--- config.mk ---
export PLATFORM = ihp-sg13g2
export DESIGN_NAME = tx_frame_serializer
export DESIGN_NICKNAME = d
export VERILOG_FILES = /design/src/rtl/tx_frame_serializer.sv
export SDC_FILE = /design/constraint.sdc
export NUM_CORES = 1
export LEC_CHECK = 0
export BUFFER_PORTS_ARGS = -buffer_cell sg13g2_buf_2
export CAP_MARGIN = 5
export CORE_MARGIN = 18
export CORE_UTILIZATION = 57
export DETAILED_ROUTE_END_ITERATION = 10
export PLACE_DENSITY = 0.82
export SYNTH_ARGS = -nofsm -noshare
export SYNTH_HDL_FRONTEND = slang
export SYNTH_SLANG_ARGS = --single-unit
--- constraint.sdc ---
create_clock -name clk -period 2.65 [get_ports clk]
set_input_delay 0.3975 -clock clk [delete_from_list [all_inputs] [get_ports clk]]
set_output_delay 0.3975 -clock clk [all_outputs]
set_load 0.02 [all_outputs]
--- src/rtl/tx_frame_serializer.sv ---
// Byte-to-bit serializer feeding the convolutional encoder: input FIFO, MSB-first shifting,
// and TAIL_BITS zero flush bits after every FRAME_BYTES bytes to terminate the trellis.
module tx_frame_serializer #(
    parameter int unsigned FIFO_DEPTH  = 4,
    parameter int unsigned FRAME_BYTES = 8,
    parameter int unsigned TAIL_BITS   = 2
) (
    input  logic                              clk,
    input  logic                              rst,
    input  logic [7:0]                        data_i,
    input  logic                              valid_i,
    output logic                              ready_o,
    output logic                              enc_bit_o,
    output logic                              enc_en_o,
    output logic                              frame_start_o,
    output logic                              frame_done_o,
    output logic                              busy_o,
    output logic [$clog2(FIFO_DEPTH+1)-1:0]   fifo_count_o
);

    localparam int unsigned PtrW  = $clog2(FIFO_DEPTH);
    localparam int unsigned CntW  = $clog2(FIFO_DEPTH + 1);
    localparam int unsigned ByteW = (FRAME_BYTES > 1) ? $clog2(FRAME_BYTES) : 1;
    localparam int unsigned TailW = (TAIL_BITS > 1) ? $clog2(TAIL_BITS) : 1;

    localparam logic [CntW-1:0]  FullCount = CntW'(FIFO_DEPTH);
    localparam logic [ByteW-1:0] LastByte  = ByteW'(FRAME_BYTES - 1);
    localparam logic [TailW-1:0] LastTail  = TailW'(TAIL_BITS - 1);

    typedef enum logic [1:0] {StIdle, StData, StTail} state_e;

    state_e             state_q;
    logic [7:0]         mem_q [FIFO_DEPTH];
    logic [PtrW-1:0]    wr_ptr_q;
    logic [PtrW-1:0]    rd_ptr_q;
    logic [CntW-1:0]    count_q;
    logic [7:0]         shift_q;
    logic [2:0]         bit_idx_q;
    logic [ByteW-1:0]   byte_ct_q;
    logic [TailW-1:0]   tail_ct_q;

    logic               push;
    logic               pop;
    logic               fifo_nonempty;
    logic [7:0]         head;

    assign fifo_nonempty = (count_q != '0);
    assign head          = mem_q[rd_ptr_q];
    assign ready_o       = (count_q < FullCount) && !rst;
    assign push          = valid_i && ready_o;
    assign fifo_count_o  = count_q;

    // A pop happens exactly on the edges where the FSM loads a new byte.
    always_comb begin
        pop = 1'b0;
        case (state_q)
            StIdle:  pop = fifo_nonempty;
            StData:  pop = fifo_nonempty && (bit_idx_q == 3'd7) && (byte_ct_q != LastByte);
            StTail:  pop = fifo_nonempty && (tail_ct_q == LastTail);
            default: pop = 1'b0;
        endcase
    end

    always_ff @(posedge clk) begin
        if (push) begin
            mem_q[wr_ptr_q] <= data_i;
        end
    end

    always_ff @(posedge clk) begin
        if (rst) begin
            wr_ptr_q <= '0;
            rd_ptr_q <= '0;
            count_q  <= '0;
        end else begin
            if (push) begin
                wr_ptr_q <= wr_ptr_q + PtrW'(1);
            end
            if (pop) begin
                rd_ptr_q <= rd_ptr_q + PtrW'(1);
            end
            if (push && !pop) begin
                count_q <= count_q + CntW'(1);
            end else if (!push && pop) begin
                count_q <= count_q - CntW'(1);
            end
        end
    end

    always_ff @(posedge clk) begin
        if (rst) begin
            state_q       <= StIdle;
            shift_q       <= '0;
            bit_idx_q     <= '0;
            byte_ct_q     <= '0;
            tail_ct_q     <= '0;
            enc_bit_o     <= 1'b0;
            enc_en_o      <= 1'b0;
            frame_start_o <= 1'b0;
            frame_done_o  <= 1'b0;
            busy_o        <= 1'b0;
        end else begin
            frame_start_o <= 1'b0;
            frame_done_o  <= 1'b0;
            case (state_q)
                StIdle: begin
                    enc_bit_o <= 1'b0;
                    enc_en_o  <= 1'b0;
                    busy_o    <= 1'b0;
                    if (pop) begin
                        state_q       <= StData;
                        shift_q       <= head;
                        enc_bit_o     <= head[7];
                        enc_en_o      <= 1'b1;
                        frame_start_o <= 1'b1;
                        busy_o        <= 1'b1;
                        byte_ct_q     <= '0;
                        bit_idx_q     <= '0;
                    end
                end
                StData: begin
                    if (bit_idx_q != 3'd7) begin
                        shift_q   <= {shift_q[6:0], 1'b0};
                        enc_bit_o <= shift_q[6];
                        enc_en_o  <= 1'b1;
                        bit_idx_q <= bit_idx_q + 3'd1;
                    end else if (byte_ct_q == LastByte) begin
                        state_q      <= StTail;
                        enc_bit_o    <= 1'b0;
                        enc_en_o     <= 1'b1;
                        tail_ct_q    <= '0;
                        frame_done_o <= (TAIL_BITS == 1);
                    end else if (pop) begin
                        shift_q   <= head;
                        enc_bit_o <= head[7];
                        enc_en_o  <= 1'b1;
                        byte_ct_q <= byte_ct_q + ByteW'(1);
                        bit_idx_q <= '0;
                    end else begin
                        // Underrun: hold position and resume on the next available byte.
                        enc_bit_o <= 1'b0;
                        enc_en_o  <= 1'b0;
                    end
                end
                StTail: begin
                    if (tail_ct_q != LastTail) begin
                        enc_bit_o    <= 1'b0;
                        enc_en_o     <= 1'b1;
                        tail_ct_q    <= tail_ct_q + TailW'(1);
                        frame_done_o <= ((tail_ct_q + TailW'(1)) == LastTail);
                    end else if (pop) begin
                        state_q       <= StData;
                        shift_q       <= head;
                        enc_bit_o     <= head[7];
                        enc_en_o      <= 1'b1;
                        frame_start_o <= 1'b1;
                        byte_ct_q     <= '0;
                        bit_idx_q     <= '0;
                    end else begin
                        state_q   <= StIdle;
                        enc_bit_o <= 1'b0;
                        enc_en_o  <= 1'b0;
                        busy_o    <= 1'b0;
                    end
                end
                default: begin
                    state_q  <= StIdle;
                    enc_en_o <= 1'b0;
                    busy_o   <= 1'b0;
                end
            endcase
        end
    end

endmodule
==> metrics.md, run 1 <==
| Metric | Value |
|---|---|
| Starting Density | `58.45%` |
| Worst setup EP type | `flop` |
| Max-fanout violation count | `1` |
| CTS Buffer Depth | `2` |
| Share of cells above drive strength 1 | `11.11%` |
| Tmin final | `1514 ps` |
| P_leak | `208.4 nW` |
| Die area | `0.01748 mm2` |
| Failing checks | `max-fanout violations` |
| Wirelength per Cell | `22.73 um` |
| I/O pins | `20` |
| Syn avg cell area | `21.28 um2` |
| Metal3 Wirelength | `3.180 mm` |
| Crit-path max FO | `8` |
| Final Setup Violations | `0` |
| Via count | `2012` |
| Max layer used | `Metal4` |
| Top Family by Delay on Critical Path | `simple AND/OR/NAND/NOR gates` |
| Hold Path End | `state_q[0]` |
| CTS HTree Levels | `4` |
| PwrDens | `462.9 mW/mm2` |
| Clk slew on worst S/H paths | `30 ps` |
| Cell Rows | `25` |
| Ys Warns | `1` |
| IR drop worst, VDD | `5.033 mV` |
| Hold Crit Depth | `2` |
| # hold bufs at CTS | `0` |
| DP HPWL | `5.722 mm` |
| Diodes inserted | `0` |
| Tap cells | `0` |
| Vias in the first global route | `2081` |
| Metal2 Wirelength | `4.438 mm` |
| Antenna violations before repair | `0` |
| # port buffers | `19` |
| CP Data Arrival Time | `1720 ps` |
| Worst slew pin tran | `603.8 ps` |
| RSZ-0062 raised after global routing | `no` |
| Netlist Area Pre-Place | `0.005276 mm2` |
| Layout overhead on the synthesized area | `18.05%` |
| CTS resizes | `0` |
| FMAX | `660.5 MHz` |
| Post-DRT Antenna Nets | `0` |
| Kind of critical path | `flop to flop` |
| Metal4 wire length | `155 um` |
| Most frequent cells in the layout | `dfrbpq_1 (62), tiehi (62), mux2_1 (33)` |
| Sequential share of the synthesized area | `57.57%` |
| Largest net degree at the start of global routing | `17` |
| Total Neg Setup Slack | `0 ps` |
| Flop-to-flop setup slack | `1140 ps` |
| Die X | `132.2 um` |
| Area of the core | `0.009027 mm2` |
| Startpoint Class | `flop` |
| Cts bufs inserted | `17` |
| HP Class | `input pin to flop` |
| Slowest Stage Delay on Critical Path | `390 ps` |
| Outcome | `finished with violations` |
| Nets | `353` |
| Top cell by count, worst path | `nand3_1` |
| Post-CTS Setup Bufs | `0` |
| Total Wirelength | `7.774 mm` |
| Relative slew slack | `75.92%` |
| Flops & latches, synth | `62` |
| Die Y | `132.2 um` |
| Final Hold Viols | `0` |
| # fillers | `423` |
| Reg-to-reg critical path startpoint | `bit_idx_q[0]` |
| Post-synth cell types | `28` |
| GP Congestion | `0.4611` |
| Min Hold Slack | `259.9 ps` |
| Hold wc startpoint | `rst` |
| DRT iter0 DRCs | `175` |
| Critical path's slowest cell | `nand3_1` |
| Critical-path cell list | `nand3_1 > o21ai_1 > nand3_1 > buf_1 > nand3_1 > a21oi_1` |
| Max Clock Skew | `3.502 ps` |
| Total grt overflow | `0` |
| Final period util | `57.13%` |
| Fin. max-slew vios | `0` |
| Max_cap viols | `0` |
| Mapped Cells | `248` |
| Root Driver | `buf_4` |
| DRC errors left | `0` |
| Register Area | `0.003037 mm2` |
| Clock sink count | `62` |
| CTS tree | `built` |
| Reg2Reg Capture Point | `shift_q[0]` |
| WP data required | `2860 ps` |
| Cells on worst reg2reg path | `6` |
| Area of the multi-input gates | `0.002092 mm2` |
| CP Buf/Inv Count | `1` |
| Drt via density | `5.883` |
| GRT Util Overall | `6.690%` |
| First-pass GRT wire length | `12.72 mm` |
| Clock latency on the worst-skew pair | `330 ps` |
| DRT Pass-1 Iters | `4` |
==> worst reg2reg max path: cells and delay by family, from the launching register on <==
kind / cells / stage delay, ps
AOI/OAI and AO/OA: 2 / 310
and+or+nand+nor: 3 / 620
DFF: 1 / 250
buffers and inverters: 1 / 210
==> registers in the layout, summed over array words and instances, names as in the netlist, 2 cells and up, named ones only <==
| name | count |
|---|---|
| wr_ptr_q | 2 |
| fifo_count_o | 3 |
| byte_ct_q | 3 |
| bit_idx_q | 3 |
| shift_q | 7 |
| rd_ptr_q | 2 |
| mem_q | 32 |
| state_q | 2 |
==> worst max path at each step <==
stage	depth (start not counted)	slack [ps]	startpoint	endpoint
4_1_cts	6	1130	bit_idx_q[1]	shift_q[0]
5_1_grt	6	960	bit_idx_q[0]	shift_q[0]
6_report	6	1140	bit_idx_q[0]	shift_q[0]
3_3_place_gp	5	1030	rst	mem_q[2][7]
2_1_floorplan	6	1280	rst	mem_q[1][0]
3_5_place_dp	5	960	rst	mem_q[2][2]
==> layout make-up <==
type,count,share of cell area [%]
sequential,62,48.76
timing repair buffer,27,3.699
inverter,3,0.2622
multi-input combinational,169,33.59
clock inverter,2,0.1748
clock buffer,17,6.292
tie,62,7.224
==> cell families after synthesis <==
family | count (synthesis) | synth area share, %
other | 1 | 0.1376
AND/OR/NAND/NOR | 73 | 12.17
AO/OA/AOI/OAI | 48 | 8.422
buffers and inverters | 16 | 2.648
XOR/XNOR | 7 | 1.926
multiplexers | 41 | 17.13
flip-flops | 62 | 57.57
==> through the flow <==
step                std cells  utilization [%]  worst slack (ps)  area [um2]  total power (W)
floorplan                 309                -              1281        5719         0.002078
global placement          323            64.54              1034        5826         0.002170
detailed placement        323            64.54             959.8        5826         0.002189
CTS                       342            69.01              1131        6229         0.002901
global route              342            69.01             961.0        6229         0.003015
finish                    342            69.01              1136        6229         0.002884
==> cells in the mapped netlist, drive strengths merged <==
master,number,area share [%]
tiehi,1,0.14
a22oi,5,1.0
and2,3,0.52
or2,1,0.17
or3,1,0.24
mux2,33,11
nand2b,3,0.52
xor2,2,0.55
nand2,17,2.3
nor4,2,0.41
xnor2,5,1.4
a21oi,25,4.3
nor2b,6,1.0
inv,3,0.31
nand3,8,1.4
o21ai,18,3.1
buf,13,2.3
dfrbpq,62,58
nand3b,3,0.72
and3,5,1.2
nor2,18,2.5
mux4,8,5.8
nor3,6,1.2
==> where the power goes <==
group,switching [W],internal (W)
logic,0.000226,0.000246
clock network,0.000250,0.000456
registers,0.000112,0.00159
==> layer usage <==
layer	vias up	track usage [%]
Metal3	33	9.439
Metal5	-	0
Metal1	1066	-
Metal4	0	0
Metal2	913	18.52
No activity file was read; power rests on OpenSTA's default activity.
==> inputs of run 2 (changes only) <==
- ABC_AREA: unset -> 1
- CORE_UTILIZATION: 57 -> 53
- PLACE_DENSITY: 0.82 -> 0.8
- clock period: 2.65 -> 1.2 ns (I/O delays scaled with it)
==> run 2 against run 1 <==
Compared with the run above:
- the flow finishes with violations (max-fanout violations, negative setup slack)
- count of clock-buffer cells in the layout unchanged
- combinational power grew to 3.3 times the previous value
- die area grew 5.3%
- synthesized area decreased by 0.17%
- highest routed layer is now Metal5
- fmax is 24% higher
- clock skew grew 4.1 ps
- cell count up 32%
- cell area up 5.2%
- routed wire length rose by 11%
- critical path type unchanged
- critical path depth up 4
- hold slack lost 170 ps
- non-clock buffer count is 33 higher
==> metrics.md, run 2 <==
| Metric | Value |
|---|---|
| Outcome | `finished with violations` |
| Failing checks | `max-fanout violations, negative setup slack` |
| Largest Register | `mem_q` |
| Area leader, netlist | `dfrbpq_1` |
| Primary FF master, synth | `dfrbpq_1` |
| Cell Rows | `26 (+4.0%)` |
| Mapped Cells | `326 (+31%)` |
| Die area | `0.01841 mm2 (+5.3%)` |
| Cells on worst reg2reg path | `10 (+4)` |
| Die X | `135.7 um (+2.6%)` |
| Fin util | `67.09% (-1.9 points)` |
| Kind of critical path | `flop to flop` |
| # port buffers | `19 (unchanged)` |
| Max Clock Skew | `7.634 ps (+4.132 ps)` |
| GRT Util Overall | `7.054% (+0.36 points)` |
| Clock latency on the worst-skew pair | `330 ps (about the same)` |
| Clock sink count | `62 (unchanged)` |
| Sequential share of the synthesized area | `57.67% (+0.099 points)` |
| Relative slew slack | `92.43% (+17 points)` |
| Max_cap viols | `0 (unchanged)` |
| Post-DRT Antenna Nets | `0 (unchanged)` |
| Cts bufs inserted | `17 (unchanged)` |
| FMAX | `821.8 MHz (+24%)` |
| Netlist Area Pre-Place | `0.005267 mm2 (-0.17%)` |
| Flops & latches, synth | `62 (unchanged)` |
| CTS tree | `built` |
| RSZ-0062 raised after global routing | `yes` |
| DRT Pass-1 Iters | `4 (unchanged)` |
| Most frequent cells in the layout | `tiehi (62), o21ai_1 (56), dfrbpq_1 (54)` |
| Largest net degree at the start of global routing | `17 (unchanged)` |
| CP Data Arrival Time | `1420 ps (-300 ps)` |
| Antenna violations before repair | `0 (unchanged)` |
| Design Area, Final | `0.006552 mm2 (+5.2%)` |
| Clk slew on worst S/H paths | `30 ps (about the same)` |
| Syn avg cell area | `16.16 um2 (-24%)` |
| Worst slew pin tran | `189.9 ps (-413.9 ps)` |
| Final total power | `0.006815 W (+140%)` |
| I/O pins | `20 (unchanged)` |
| Area of the core | `0.009765 mm2 (+8.2%)` |
| CTS Buffer Depth | `2 (unchanged)` |
| Drt via density | `5.334 (-9.3%)` |
| Startpoint Class | `flop` |
| Yosys top cell area share | `57.67% (+0.099 points)` |
| Via count | `2411 (+20%)` |
| Diodes inserted | `0 (unchanged)` |
| Area contributors post-synth | `dfrbpq_1 (58%), o21ai_1 (9.6%), nand2_1 (6.8%)` |
| Min Hold Slack | `85.32 ps (-174.6 ps)` |
| DRT iter0 DRCs | `140 (-20%)` |
| P_leak | `234.7 nW (+13%)` |
| Layout overhead on the synthesized area | `24.39%` |
| Max reg flops | `32 (unchanged)` |
| Tmin final | `1217 ps (-297.3 ps)` |
| Regs by FF count | `mem_q (32), shift_q (7)` |
| Total grt overflow | `0 (unchanged)` |
| Wirelength per Cell | `19.16 um (-16%)` |
| Worst setup EP type | `flop` |
| First-pass GRT wire length | `14.27 mm (+12%)` |
| Final Setup Violations | `1 (+1)` |
| Total Wirelength | `8.662 mm (+11%)` |
| CTS HTree Levels | `4 (unchanged)` |
| Nets | `463 (+31%)` |
| Placed inst area | `0.005978 mm2 (+2.6%)` |
| DRC errors left | `0 (unchanged)` |
| PwrDens | `1040 mW/mm2 (+120%)` |
| HP Class | `input pin to flop` |
| Crit-path max FO | `8 (unchanged)` |
| Final Hold Viols | `0 (unchanged)` |
| DP HPWL | `6.419 mm (+12%)` |
| PnR worst setup slack | `-16.77 ps (-1153 ps)` |
| Fin. max-slew vios | `0 (unchanged)` |
| Ys Warns | `1 (unchanged)` |
| Die Y | `135.7 um (+2.6%)` |
| Tap cells | `0 (unchanged)` |
| GP Congestion | `0.4549 (-1.3%)` |
| Post-synth cell types | `25 (-11%)` |
| Starting Density | `53.94% (-4.5 points)` |
| IR drop worst, VDD | `12.14 mV (+140%)` |
| Synth cell count leaders | `dfrbpq_1 (62), o21ai_1 (56), nand2_1 (49)` |
| Hold Crit Depth | `3 (+1)` |
| Share of cells above drive strength 1 | `17.48% (+6.4 points)` |
| Final period util | `101.4% (+44 points)` |
| Vias in the first global route | `2459 (+18%)` |
| Dpl ws | `13.78 ps (-946.0 ps)` |
| Root Driver | `buf_4` |
| Max-fanout violation count | `1 (unchanged)` |
| Leading cell type in the layout, fill and taps excluded | `tiehi` |
| WP data required | `1400 ps (-1460 ps)` |
| Most frequent cell after synthesis | `dfrbpq_1` |
run 2: area by class of cell:
cell class	count	area, um2
Clock buffer	17	391.9
Fill cell	485	3213
Clock inverter	2	10.89
Multi-Input combinational cell	216	1929
Tie cell	62	450.0
Timing Repair Buffer	60	528.0
Sequential cell	62	3052
Inverter	33	190.5
run 2: cells by family after synthesis:
family | count (synthesis) | synth area share, %
other cells | 1 | 0.1378
simple gates | 122 | 18.77
buf+inv | 47 | 6.166
xor+xnor | 2 | 0.5512
flops | 62 | 57.67
compound gates | 92 | 16.70
run 2: final timing paths:
| path | startpoint | endpoint | slack [ps] |
|---|---|---|---|
| worst max-delay path | bit_idx_q[1] | fifo_count_o[2] | -20 |
| worst min register to register | mem_q[1][4] | mem_q[1][4] | 290 |
| worst min-delay path | data_i[3] | mem_q[3][3] | 90 |
| worst max register to register | bit_idx_q[1] | fifo_count_o[2] | -20 |
run 2: power by group:
| group | internal (W) | switching (W) |
|---|---|---|
| logic | 0.000650 | 0.000909 |
| registers | 0.00348 | 0.000203 |
| clock network | 0.00101 | 0.000565 |
run 2: what timing repair did:
item                                    4_1_cts  5_1_grt
resized for setup                             1       19
pin swaps                                     0        8
setup buffers                                 0       15
endpoints found under the setup margin        1       36
hold buffers                                  0        0
hold endpoints to repair                      0        0
run 2: per-stage QoR:
| stage | setup TNS, ps | cells |
|---|---|---|
| floorplan | 0 | 387 |
| detailed placement | 0 | 418 |
| global placement | 0 | 418 |
| finish | -16.77 | 452 |
| CTS | 0 | 437 |
| global route | -199.4 | 452 |
run 2: layer usage:
layer   wire length, um  vias up  GRT usage (%)
Metal5               19        -              0
Metal4              181        2         0.1034
Metal3             3444       41          10.50
Metal2             5017     1047          18.58
Metal1                -     1321              -
run 2: critical path: stages (launching register included):
cell      delay [ps]
dfrbpq_2         200
nand2_2           70
nor2b_2           90
nand2_2           70
nor2_2            80
nor2_2           100
buf_1             90
xnor2_1          120
nor3_1           150
nor2b_1           70
nor2b_1           60
==> inputs of run 3 (changes only) <==
- ABC_AREA: 1 -> unset
- CAP_MARGIN: 5 -> unset
==> run 3 against run 2 <==
Compared with the run above:
- the flow finishes with violations (max-fanout violations)
- sequential power up 1%
- routed wire length down 6.7%
- flip-flop and latch count unchanged
- count of clock-buffer cells in the layout unchanged
- first-iteration DRC count down 14%
- cell count down 21%
- clock skew down 2.7 ps
- global-route usage down 0.36 points
- critical path type unchanged
==> metrics.md, run 3 (synthesis results as in run 1) <==
| Metric | Value |
|---|---|
| Max_cap viols | `0 (unchanged)` |
| FMAX | `903.3 MHz (+9.9%)` |
| Worst setup EP type | `flop` |
| Min Hold Slack | `68.21 ps (-17.11 ps)` |
| Final Hold Viols | `0 (unchanged)` |
| Clk slew on worst S/H paths | `30 ps (about the same)` |
| Clock latency on the worst-skew pair | `330 ps (about the same)` |
| Area of the core | `0.009765 mm2 (unchanged)` |
| Tmin final | `1107 ps (-109.7 ps)` |
| Kind of critical path | `flop to flop` |
| Critical path's slowest cell | `dfrbpq_1` |
| P_leak | `250.0 nW (+6.5%)` |
| Wirelength per Cell | `22.51 um (+17%)` |
| Layout overhead on the synthesized area | `21.46%` |
| PnR worst setup slack | `92.94 ps (+109.7 ps)` |
| Final period util | `92.26% (-9.1 points)` |
| Max-fanout violation count | `1 (unchanged)` |
| Metal2 Wirelength | `4.512 mm (-10%)` |
| CP Data Arrival Time | `1310 ps (-110 ps)` |
| Metal4 wire length | `298 um (+65%)` |
| IR drop worst, VDD | `7.096 mV (-42%)` |
| Starting Density | `54.03% (+0.093 points)` |
| Die area | `0.01843 mm2 (+0.13%)` |
| Die Y | `135.8 um (about the same)` |
| Dpl ws | `17.36 ps (+3.578 ps)` |
| Failing checks | `max-fanout violations` |
| Share of cells above drive strength 1 | `12.81% (-4.7 points)` |
| DRT Pass-1 Iters | `4 (unchanged)` |
| Post-DRT Antenna Nets | `0 (unchanged)` |
| Metal3 Wirelength | `3.269 mm (-5.1%)` |
| Largest Register | `mem_q` |
| Drt via density | `5.769 (+8.2%)` |
| Outcome | `finished with violations` |
| DP HPWL | `5.794 mm (-9.7%)` |
| Tap cells | `0 (unchanged)` |
| First-pass GRT wire length | `13.14 mm (-7.9%)` |
| Nets | `370 (-20%)` |
| Die X | `135.8 um (about the same)` |
| DRT iter0 DRCs | `120 (-14%)` |
| HP Class | `input pin to flop` |
| Top Family by Delay on Critical Path | `simple AND/OR/NAND/NOR gates` |
| Critical-path cell list | `and3_1 > o21ai_1 > nand3_1 > buf_4 > buf_1 > xnor2_1 > nor2_1` |
| Final Setup Violations | `0 (-1)` |
| CP Buf/Inv Count | `2 (+1)` |
| Max reg flops | `32 (unchanged)` |
| Most frequent cells in the layout | `dfrbpq_1 (62), tiehi (62), mux2_1 (33)` |
| Cell Rows | `26 (unchanged)` |
| GRT Util Overall | `6.692% (-0.36 points)` |
| Antenna violations before repair | `0 (unchanged)` |
| WP data required | `1400 ps (about the same)` |
| PwrDens | `1011 mW/mm2 (-2.9%)` |
| Vias in the first global route | `2077 (-16%)` |
| Slowest Stage Delay on Critical Path | `210 ps (about the same)` |
| Total grt overflow | `0 (unchanged)` |
| Max Clock Skew | `4.951 ps (-2.684 ps)` |
| Root Driver | `buf_4` |
| Via count | `2071 (-14%)` |
| Total Wirelength | `8.080 mm (-6.7%)` |
| Startpoint Class | `flop` |
| # fillers | `465 (-4.1%)` |
| I/O pins | `20 (unchanged)` |
| # port buffers | `19 (unchanged)` |
| DRC errors left | `0 (unchanged)` |
| Total Neg Setup Slack | `0 ps (+16.77 ps)` |
| CTS tree | `built` |
| Worst slew pin tran | `271.7 ps (+81.81 ps)` |
| Cts bufs inserted | `17 (unchanged)` |
| Diodes inserted | `0 (unchanged)` |
| CTS Buffer Depth | `2 (unchanged)` |
| Fin. max-slew vios | `0 (unchanged)` |
| Relative slew slack | `89.16% (-3.3 points)` |
| Clock sink count | `62 (unchanged)` |
| Largest net degree at the start of global routing | `17 (unchanged)` |
| RSZ-0062 raised after global routing | `no` |
| GP Congestion | `0.4584 (+0.77%)` |
| CTS HTree Levels | `4 (unchanged)` |
| Crit-path max FO | `6 (-2)` |
| Regs by FF count | `mem_q (32), shift_q (7)` |
## run 3: cell types whose count changed in the layout (fill, tap and decap cells not counted), sizes merged, moves of 6 or more
cell | previous run | this run
inv | 35 | 5
mux2 | 0 | 33
nor2b | 14 | 6
o21ai | 56 | 18
mux4 | 0 | 8
a221oi | 6 | 0
nand2 | 52 | 17
nor2 | 36 | 18
buf | 77 | 61
## run 3: what timing repair did
action	CTS	global route
setup buffers	0	1
pin swaps	1	1
resized for setup	0	2
endpoints found under the setup margin	1	31
hold buffers	0	0
endpoints found under the hold margin	0	0
## run 3: per-layer routing
metal	global-route usage, %	share of wire, %
Metal5	0	0
Metal4	0	3.7
Metal3	9.615	40
Metal2	18.19	56
## run 3: where the power goes
group          internal (W)  switching (W)
Clock               0.00101       0.000549
Sequential          0.00352       0.000207
Combinational      0.000628       0.000567
Total               0.00515        0.00132
## run 3: area by class of cell
| class | count | area (um2) | share of cell area, % |
|---|---|---|---|
| multi-input combinational | 169 | 2092 | 32.64 |
| tie | 62 | 450.0 | 7.022 |
| clock buffer | 17 | 391.9 | 6.116 |
| sequential | 62 | 3037 | 47.40 |
| inverter | 3 | 16.33 | 0.2548 |
| clock inverter | 2 | 10.89 | 0.1699 |
| timing repair buffer | 44 | 410.1 | 6.399 |
## run 3: worst paths after layout
check             cells after the start               to          from  slack, ps
hold reg to reg                       2       shift_q[4]    shift_q[4]        290
setup reg to reg                      7  fifo_count_o[0]  byte_ct_q[0]         90
hold / removal                        2      mem_q[3][1]     data_i[1]         70
setup / recovery                      7  fifo_count_o[0]  byte_ct_q[0]         90
## run 3: stage by stage
step,instances,power [W],utilization [%],instance area [um2]
global placement,339,0.004869,61.24,5980
floorplan,309,0.004588,-,5719
global route,359,0.006771,65.63,6408
finish,359,0.006476,65.63,6408
CTS,358,0.006489,65.37,6383
detailed placement,339,0.004914,61.24,5980
